--- config.mk ---
export PLATFORM = ihp-sg13g2
export DESIGN_NAME = axi4_lite_ram
export DESIGN_NICKNAME = d
export VERILOG_FILES = /design/src/rtl/axi4_lite_ram_pkg.sv /design/src/rtl/axi4_lite_ram_array.sv /design/src/rtl/axi4_lite_ram.sv
export SDC_FILE = /design/constraint.sdc
export NUM_CORES = 2
export LEC_CHECK = 0
export BUFFER_PORTS_ARGS = -buffer_cell sg13g2_buf_1
export CORE_MARGIN = 20
export CORE_UTILIZATION = 60
export DETAILED_ROUTE_END_ITERATION = 10
export PLACE_DENSITY = 0.8
export SLEW_MARGIN = 20
export SYNTH_ARGS = -nofsm -noshare
export SYNTH_HDL_FRONTEND = slang
export SYNTH_SLANG_ARGS = --single-unit
export TNS_END_PERCENT = 50
--- constraint.sdc ---
create_clock -name clk -period 7.29 [get_ports clk]
set_input_delay 0.3645 -clock clk [delete_from_list [all_inputs] [get_ports clk]]
set_output_delay 0.3645 -clock clk [all_outputs]
set_load 0.01 [all_outputs]
--- src/rtl/axi4_lite_ram_pkg.sv ---
// Shared types for the AXI4-Lite scratch RAM.
// Response codes and the two channel state machines.
package axi4_lite_pkg;

  typedef enum logic [1:0] {
    RESP_OKAY   = 2'b00,
    RESP_SLVERR = 2'b10
  } resp_t;

  typedef enum logic {
    W_IDLE,
    W_RESP
  } wr_state_t;

  typedef enum logic {
    R_IDLE,
    R_RESP
  } rd_state_t;

  function automatic logic [15:0] sat_add16(
    input logic [15:0] a,
    input logic [1:0]  inc
  );
    logic [16:0] sum;
    sum = {1'b0, a} + {15'd0, inc};
    return sum[16] ? 16'hFFFF : sum[15:0];
  endfunction

endpackage

--- src/rtl/axi4_lite_ram_array.sv ---
// Word storage with byte-lane writes and one registered read port.
// Only word 0 is touched by reset; the rest keep their contents.
module axi4_lite_ram_array #(
  parameter int          DATA_WIDTH  = 32,
  parameter int          DEPTH       = 64,
  parameter logic [31:0] RESET_WORD0 = 32'hDEADBEEF,
  localparam int         STRBW       = DATA_WIDTH / 8,
  localparam int         IDXW        = $clog2(DEPTH)
) (
  input  logic                  clk,
  input  logic                  reset,
  input  logic [STRBW-1:0]      wr_be,
  input  logic [IDXW-1:0]       wr_idx,
  input  logic [DATA_WIDTH-1:0] wr_data,
  input  logic                  rd_en,
  input  logic                  rd_zero,
  input  logic                  rd_clr,
  input  logic [IDXW-1:0]       rd_idx,
  output logic [DATA_WIDTH-1:0] rd_data
);

  logic [DATA_WIDTH-1:0] word0_q;
  logic [DATA_WIDTH-1:0] mem [DEPTH];
  logic [DATA_WIDTH-1:0] rd_q;
  logic [DATA_WIDTH-1:0] rd_d;
  logic [DATA_WIDTH-1:0] rd_word;

  always_ff @(posedge clk or posedge reset) begin
    if (reset) begin
      word0_q <= DATA_WIDTH'(RESET_WORD0);
    end else if (wr_idx == '0) begin
      for (int b = 0; b < STRBW; b++) begin
        if (wr_be[b]) word0_q[b*8 +: 8] <= wr_data[b*8 +: 8];
      end
    end
  end

  // Word 0 lives in its own register so the bulk array needs no reset.
  always_ff @(posedge clk) begin
    if (wr_idx != '0) begin
      for (int b = 0; b < STRBW; b++) begin
        if (wr_be[b]) mem[wr_idx][b*8 +: 8] <= wr_data[b*8 +: 8];
      end
    end
  end

  assign rd_word = (rd_idx == '0) ? word0_q : mem[rd_idx];

  always_comb begin
    rd_d = rd_q;
    if (rd_en) begin
      rd_d = rd_zero ? '0 : rd_word;
    end else if (rd_clr) begin
      rd_d = '0;
    end
  end

  always_ff @(posedge clk or posedge reset) begin
    if (reset) rd_q <= '0;
    else       rd_q <= rd_d;
  end

  assign rd_data = rd_q;

endmodule

--- src/rtl/axi4_lite_ram.sv ---
// AXI4-Lite slave RAM: decoupled AW/W capture, held B/R responses,
// out-of-range SLVERR and a saturating error counter.
module axi4_lite_ram
  import axi4_lite_pkg::*;
#(
  parameter int          ADDR_WIDTH  = 32,
  parameter int          DATA_WIDTH  = 32,
  parameter int          DEPTH       = 64,
  parameter logic [31:0] RESET_WORD0 = 32'hDEADBEEF,
  localparam int         STRBW       = DATA_WIDTH / 8
) (
  input  logic                  clk,
  input  logic                  reset,
  input  logic [ADDR_WIDTH-1:0] awaddr,
  input  logic                  awvalid,
  output logic                  awready,
  input  logic [DATA_WIDTH-1:0] wdata,
  input  logic [STRBW-1:0]      wstrb,
  input  logic                  wvalid,
  output logic                  wready,
  output logic [1:0]            bresp,
  output logic                  bvalid,
  input  logic                  bready,
  input  logic [ADDR_WIDTH-1:0] araddr,
  input  logic                  arvalid,
  output logic                  arready,
  output logic [DATA_WIDTH-1:0] rdata,
  output logic [1:0]            rresp,
  output logic                  rvalid,
  input  logic                  rready,
  output logic [15:0]           err_count
);

  localparam int OFS  = $clog2(STRBW);
  localparam int IDXW = $clog2(DEPTH);

  function automatic logic in_range(input logic [ADDR_WIDTH-1:0] a);
    return (a >> (OFS + IDXW)) == '0;
  endfunction

  wr_state_t w_state_q, w_state_d;
  rd_state_t r_state_q, r_state_d;

  logic                  rdy_q;
  logic                  aw_held_q, aw_held_d;
  logic [ADDR_WIDTH-1:0] awaddr_q, awaddr_d;
  logic                  w_held_q, w_held_d;
  logic [DATA_WIDTH-1:0] wdata_q, wdata_d;
  logic [STRBW-1:0]      wstrb_q, wstrb_d;
  logic                  bvalid_q, bvalid_d;
  resp_t                 bresp_q, bresp_d;
  logic                  rvalid_q, rvalid_d;
  resp_t                 rresp_q, rresp_d;
  logic [15:0]           err_q, err_d;

  logic                  aw_fire, w_fire, ar_fire;
  logic [ADDR_WIDTH-1:0] wr_addr_sel;
  logic [DATA_WIDTH-1:0] wr_data_sel;
  logic [STRBW-1:0]      wr_strb_sel;
  logic [STRBW-1:0]      mem_we;
  logic                  wr_err, rd_err;
  logic                  rd_en, rd_zero, rd_clr;

  // Readies come only from registers; rdy_q keeps them low through reset.
  assign awready = rdy_q && (w_state_q == W_IDLE) && !aw_held_q;
  assign wready  = rdy_q && (w_state_q == W_IDLE) && !w_held_q;
  assign arready = rdy_q && (r_state_q == R_IDLE);

  assign aw_fire = awvalid && awready;
  assign w_fire  = wvalid && wready;
  assign ar_fire = arvalid && arready;

  assign wr_addr_sel = aw_held_q ? awaddr_q : awaddr;
  assign wr_data_sel = w_held_q  ? wdata_q  : wdata;
  assign wr_strb_sel = w_held_q  ? wstrb_q  : wstrb;

  always_comb begin
    w_state_d = w_state_q;
    aw_held_d = aw_held_q;
    awaddr_d  = awaddr_q;
    w_held_d  = w_held_q;
    wdata_d   = wdata_q;
    wstrb_d   = wstrb_q;
    bvalid_d  = bvalid_q;
    bresp_d   = bresp_q;
    mem_we    = '0;
    wr_err    = 1'b0;
    unique case (w_state_q)
      W_IDLE: begin
        if ((aw_held_q || aw_fire) && (w_held_q || w_fire)) begin
          if (in_range(wr_addr_sel)) begin
            mem_we  = wr_strb_sel;
            bresp_d = RESP_OKAY;
          end else begin
            bresp_d = RESP_SLVERR;
            wr_err  = 1'b1;
          end
          bvalid_d  = 1'b1;
          aw_held_d = 1'b0;
          w_held_d  = 1'b0;
          w_state_d = W_RESP;
        end else begin
          if (aw_fire) begin
            aw_held_d = 1'b1;
            awaddr_d  = awaddr;
          end
          if (w_fire) begin
            w_held_d = 1'b1;
            wdata_d  = wdata;
            wstrb_d  = wstrb;
          end
        end
      end
      W_RESP: begin
        if (bready) begin
          bvalid_d  = 1'b0;
          w_state_d = W_IDLE;
        end
      end
      default: w_state_d = W_IDLE;
    endcase
  end

  always_comb begin
    r_state_d = r_state_q;
    rvalid_d  = rvalid_q;
    rresp_d   = rresp_q;
    rd_en     = 1'b0;
    rd_zero   = 1'b0;
    rd_clr    = 1'b0;
    rd_err    = 1'b0;
    unique case (r_state_q)
      R_IDLE: begin
        if (ar_fire) begin
          rd_en     = 1'b1;
          rd_zero   = !in_range(araddr);
          rd_err    = rd_zero;
          rresp_d   = rd_zero ? RESP_SLVERR : RESP_OKAY;
          rvalid_d  = 1'b1;
          r_state_d = R_RESP;
        end
      end
      R_RESP: begin
        if (rready) begin
          rvalid_d  = 1'b0;
          rd_clr    = 1'b1;
          r_state_d = R_IDLE;
        end
      end
      default: r_state_d = R_IDLE;
    endcase
  end

  always_comb begin
    err_d = sat_add16(err_q, {1'b0, wr_err} + {1'b0, rd_err});
  end

  always_ff @(posedge clk or posedge reset) begin
    if (reset) begin
      rdy_q     <= 1'b0;
      w_state_q <= W_IDLE;
      r_state_q <= R_IDLE;
      aw_held_q <= 1'b0;
      awaddr_q  <= '0;
      w_held_q  <= 1'b0;
      wdata_q   <= '0;
      wstrb_q   <= '0;
      bvalid_q  <= 1'b0;
      bresp_q   <= RESP_OKAY;
      rvalid_q  <= 1'b0;
      rresp_q   <= RESP_OKAY;
      err_q     <= '0;
    end else begin
      rdy_q     <= 1'b1;
      w_state_q <= w_state_d;
      r_state_q <= r_state_d;
      aw_held_q <= aw_held_d;
      awaddr_q  <= awaddr_d;
      w_held_q  <= w_held_d;
      wdata_q   <= wdata_d;
      wstrb_q   <= wstrb_d;
      bvalid_q  <= bvalid_d;
      bresp_q   <= bresp_d;
      rvalid_q  <= rvalid_d;
      rresp_q   <= rresp_d;
      err_q     <= err_d;
    end
  end

  axi4_lite_ram_array #(
    .DATA_WIDTH  (DATA_WIDTH),
    .DEPTH       (DEPTH),
    .RESET_WORD0 (RESET_WORD0)
  ) u_array (
    .clk     (clk),
    .reset   (reset),
    .wr_be   (mem_we),
    .wr_idx  (wr_addr_sel[OFS +: IDXW]),
    .wr_data (wr_data_sel),
    .rd_en   (rd_en),
    .rd_zero (rd_zero),
    .rd_clr  (rd_clr),
    .rd_idx  (araddr[OFS +: IDXW]),
    .rd_data (rdata)
  );

  assign bvalid    = bvalid_q;
  assign bresp     = bresp_q;
  assign rvalid    = rvalid_q;
  assign rresp     = rresp_q;
  assign err_count = err_q;

endmodule

==> summary.md <==
| Metric | Value |
|---|---|
| Hold path depth | `2` |
| Fin. Hold Viols | `0` |
| Well Taps | `0` |
| DRT Pass-1 Iters | `5` |
| Routed Metal2 length | `a little under 200000 µm` |
| CP Class | `reg2reg` |
| Post-CTS Resized | `0` |
| Setup slack, reg-to-reg | `~3.6 ns` |
| Mean Syn Cell Area | `between 20 and 30 µm²` |
| I/O Buffers | `roughly 160` |
| CTS tree | `built` |
| Initial Util | `0.606` |
| CP max FO | `8` |
| Worst path required time | `roughly 7.6 ns` |
| Routed wire length | `a little under 400000 µm` |
| # IOs | `164` |
| Slew Limit Fails | `0` |
| Via count | `61.9k` |
| Mapped Area | `189000 µm²` |
| First-pass GRT wire length | `567000 µm` |
| Post-synth cell types | `41` |
| WL/cell | `42.5 µm` |
| Worst r2r path cells | `10` |
| Worst Path Buf+Inv | `4` |
| P per Cell Area | `approximately 140 nW/µm²` |
| Crit. Startpoint | `aw_held_q` |
| Sequential area share after synthesis | `0.563` |
| WP depth | `10` |
| Via count of the first global-routing pass | `roughly 66k` |
| Clock Latency Late Sink | `0.46 ns` |
| Metal3 WL post-DR | `between 150000 and 200000 µm` |
| DRC Markers | `0` |
| Synth Instances | `a little under 7k` |
| GR Util All Layers | `0.137` |
| Crit path to | `u_array.mem[53][25]` |
| CP most frequent cell | `buf_1` |
| Crit path time final | `roughly 3.7 ns` |
| Synth warn | `2` |
| Die span in x | `around 600 µm` |
| FMAX | `roughly 270 MHz` |
| Standard-cell rows | `roughly 150` |
| Largest stage delay, worst path | `between 0.7 and 0.8 ns` |
| FF+latch count, synth | `about 2.2k` |
| Status | `finished with violations` |
| Hold crit path type | `in2reg` |
| MaxCap Viol Count | `0` |
| Share of layout cells above drive strength 1 | `0.0676` |
| Fillers | `approximately 12k` |
| Slowest-stage cell, CP | `nand3b_1` |
| Die Ht | `approximately 600 µm` |
| Max-fanout violation count | `1` |
| P&R area growth vs syn | `15.2%` |
| Fin crit share | `0.506` |
| H-tree depth | `6` |
| Vias per cell | `around 6.6` |
| Slew margin rel. | `0.518` |
| Worst R2R End | `u_array.mem[53][25]` |
| Worst-path clk slew | `0.02 ns` |
| Core Area | `slightly above 300000 µm²` |
| DR iter-0 viols | `approximately 3.7k` |
| Power, Total | `slightly above 30000 µW` |
| Total die area | `around 360000 µm²` |
| Reg-to-Reg Start | `aw_held_q` |
| Failing checks | `max-fanout violations` |
| Initial antenna violation count | `4` |
| GPL Wtd Cong | `0.513` |
| WHS | `about 0.12 ns` |
| Post-DP Area | `198000 µm²` |
| CTS buffer count | `353` |
| Final core utilization | `0.698` |
| Max VDD drop | `about 4.1 mV` |
| Leakage power | `around 7.5 µW` |
| Antenna-violating nets left | `0` |
| Worst-Margin Slew | `between 1 and 1.5 ns` |
| Worst Setup End Kind | `flip-flop` |
| Pin count of the biggest net entering global routing | `17` |
| Sum Neg Setup Slack | `0 ns` |
| Clock skew | `0.0145 ns` |
| CTS sink cnt | `roughly 2.2k` |
| HPWL Detailed | `between 200000 and 300000 µm` |
| Critical Path Start Type | `flip-flop` |
| CP delay by family, top | `simple AND/OR/NAND/NOR gates` |
| CTS root buf | `buf_16` |
| Worst EP arrival | `around 4.0 ns` |
| RSZ-0062 raised after global routing | `false` |
| Total grt overflow | `0` |
| Final #Nets | `9376` |
| Routed wl Metal4 | `approximately 21000 µm` |
| Cells along the critical path | `buf_1, nor2_1, nor4_1, nand3b_1, nand2b_2, buf_1, buf_1, buf_1, nor3_2, mux2_1` |
| Endpoints failing setup | `0` |
| CTS max path bufs | `4` |
| Synth Flop Type | `dfrbpq_1` |
| Final Cell Area | `217000 µm²` |
| Share of the synthesized area in the top cell type | `0.563` |
| Top post-synthesis cells by area | `dfrbpq_1, mux2_1, mux4_1, buf_8, buf_4` |
| Largest area contributor in the netlist | `dfrbpq_1` |
## how the worst min path moves through the flow
stage,endpoint,slack (ns),startpoint
after floorplan,u_array.word0_q[28],0.28,u_array.word0_q[28]
after global placement,rvalid,0.29,rvalid
after detailed placement,u_array.word0_q[2],0.29,u_array.word0_q[2]
after CTS,wdata_q[9],0.001,wdata[9]
after global routing,wdata_q[11],0.01,wdata[11]
final,wdata_q[12],0.12,wdata[12]
## repair_timing
item	CTS	global route
setup buffers	0	0
hold buffers	53	0
endpoints found under the hold margin	53	0
## layout make-up
type | instances | area (µm²) | area share
sequential | 2171 | 106000 | 0.489
multi-input combinational | 3772 | 71000 | 0.326
clock buffer | 402 | 18200 | 0.0838
tie | 2019 | 14700 | 0.0674
timing repair buffer | 882 | 6880 | 0.0316
inverter | 70 | 381 | 0.00175
antenna | 1 | 5.44 | 0.0000250
## metal layers
layer / vias to the layer above / global-route usage / part of all wire
Metal4: 61 / 0.0148 / 0.053
Metal1: 30134 / - / -
Metal5: - / 0.00122 / 0.0032
Metal3: 1664 / 0.221 / 0.44
Metal2: 30041 / 0.321 / 0.50
## layout by cell type, fill, tap and decap left out, types with 82 or more instances in the layout
cell	count
o21ai_1	102
tiehi	2017
a21oi_1	96
nand2_1	137
a22oi_1	82
nor2_1	133
buf_16	402
mux4_1	552
buf_1	828
dfrbpq_1	2171
nor2_2	100
mux2_1	2167
## synth_stat cells (11+ instances only)
cell type,n
mux4_1,552
a22oi_1,82
or2_1,22
o21ai_1,102
nand2b_1,61
nand2_1,137
dfrbpq_1,2171
nand2_2,30
a21o_1,13
nand4_1,11
buf_2,175
buf_4,175
nor2b_1,14
nor3_2,81
and2_1,15
a221oi_1,38
mux2_1,2167
nor3_1,20
inv_1,70
a21oi_1,96
nor4_1,20
nor2_1,133
nor2_2,100
nand3_1,28
buf_8,188
buf_1,289
## power breakdown
part | internal, µW | switching (µW)
Clock | 8010 | 3820
Combinational | 766 | 1670
Sequential | 16400 | 93.0
Total | 25200 | 5580
## registers in the layout, indices dropped and copies added (netlist names)
register / flops
wstrb_q: 4
r_state_q: 1
bvalid: 1
awaddr_q: 30
u_array.word0_q: 32
u_array.rd_data: 32
err_count: 16
rresp: 1
aw_held_q: 1
u_array.mem: 2016
w_held_q: 1
bresp: 1
w_state_q: 1
wdata_q: 32
rdy_q: 1
rvalid: 1
## metrics by stage
stage / setup WS (ns) / std cells
finish: 3.60 / 9317
global route: 3.33 / 9316
CTS: 3.61 / 9316
detailed placement: 3.44 / 8861
global placement: 3.47 / 8861
floorplan: 4.08 / 8868
## cell families after synthesis
| family | Yosys count | synth area share |
|---|---|---|
| XOR/XNOR | 11 | 0.000846 |
| AND/OR/NAND/NOR | 709 | 0.0373 |
| buffers and inverters | 906 | 0.0606 |
| flip-flops | 2171 | 0.563 |
| multiplexers | 2719 | 0.320 |
| other | 2 | 0.0000769 |
| AO/OA/AOI/OAI | 333 | 0.0182 |
No activity file was read; power rests on OpenSTA's default activity.
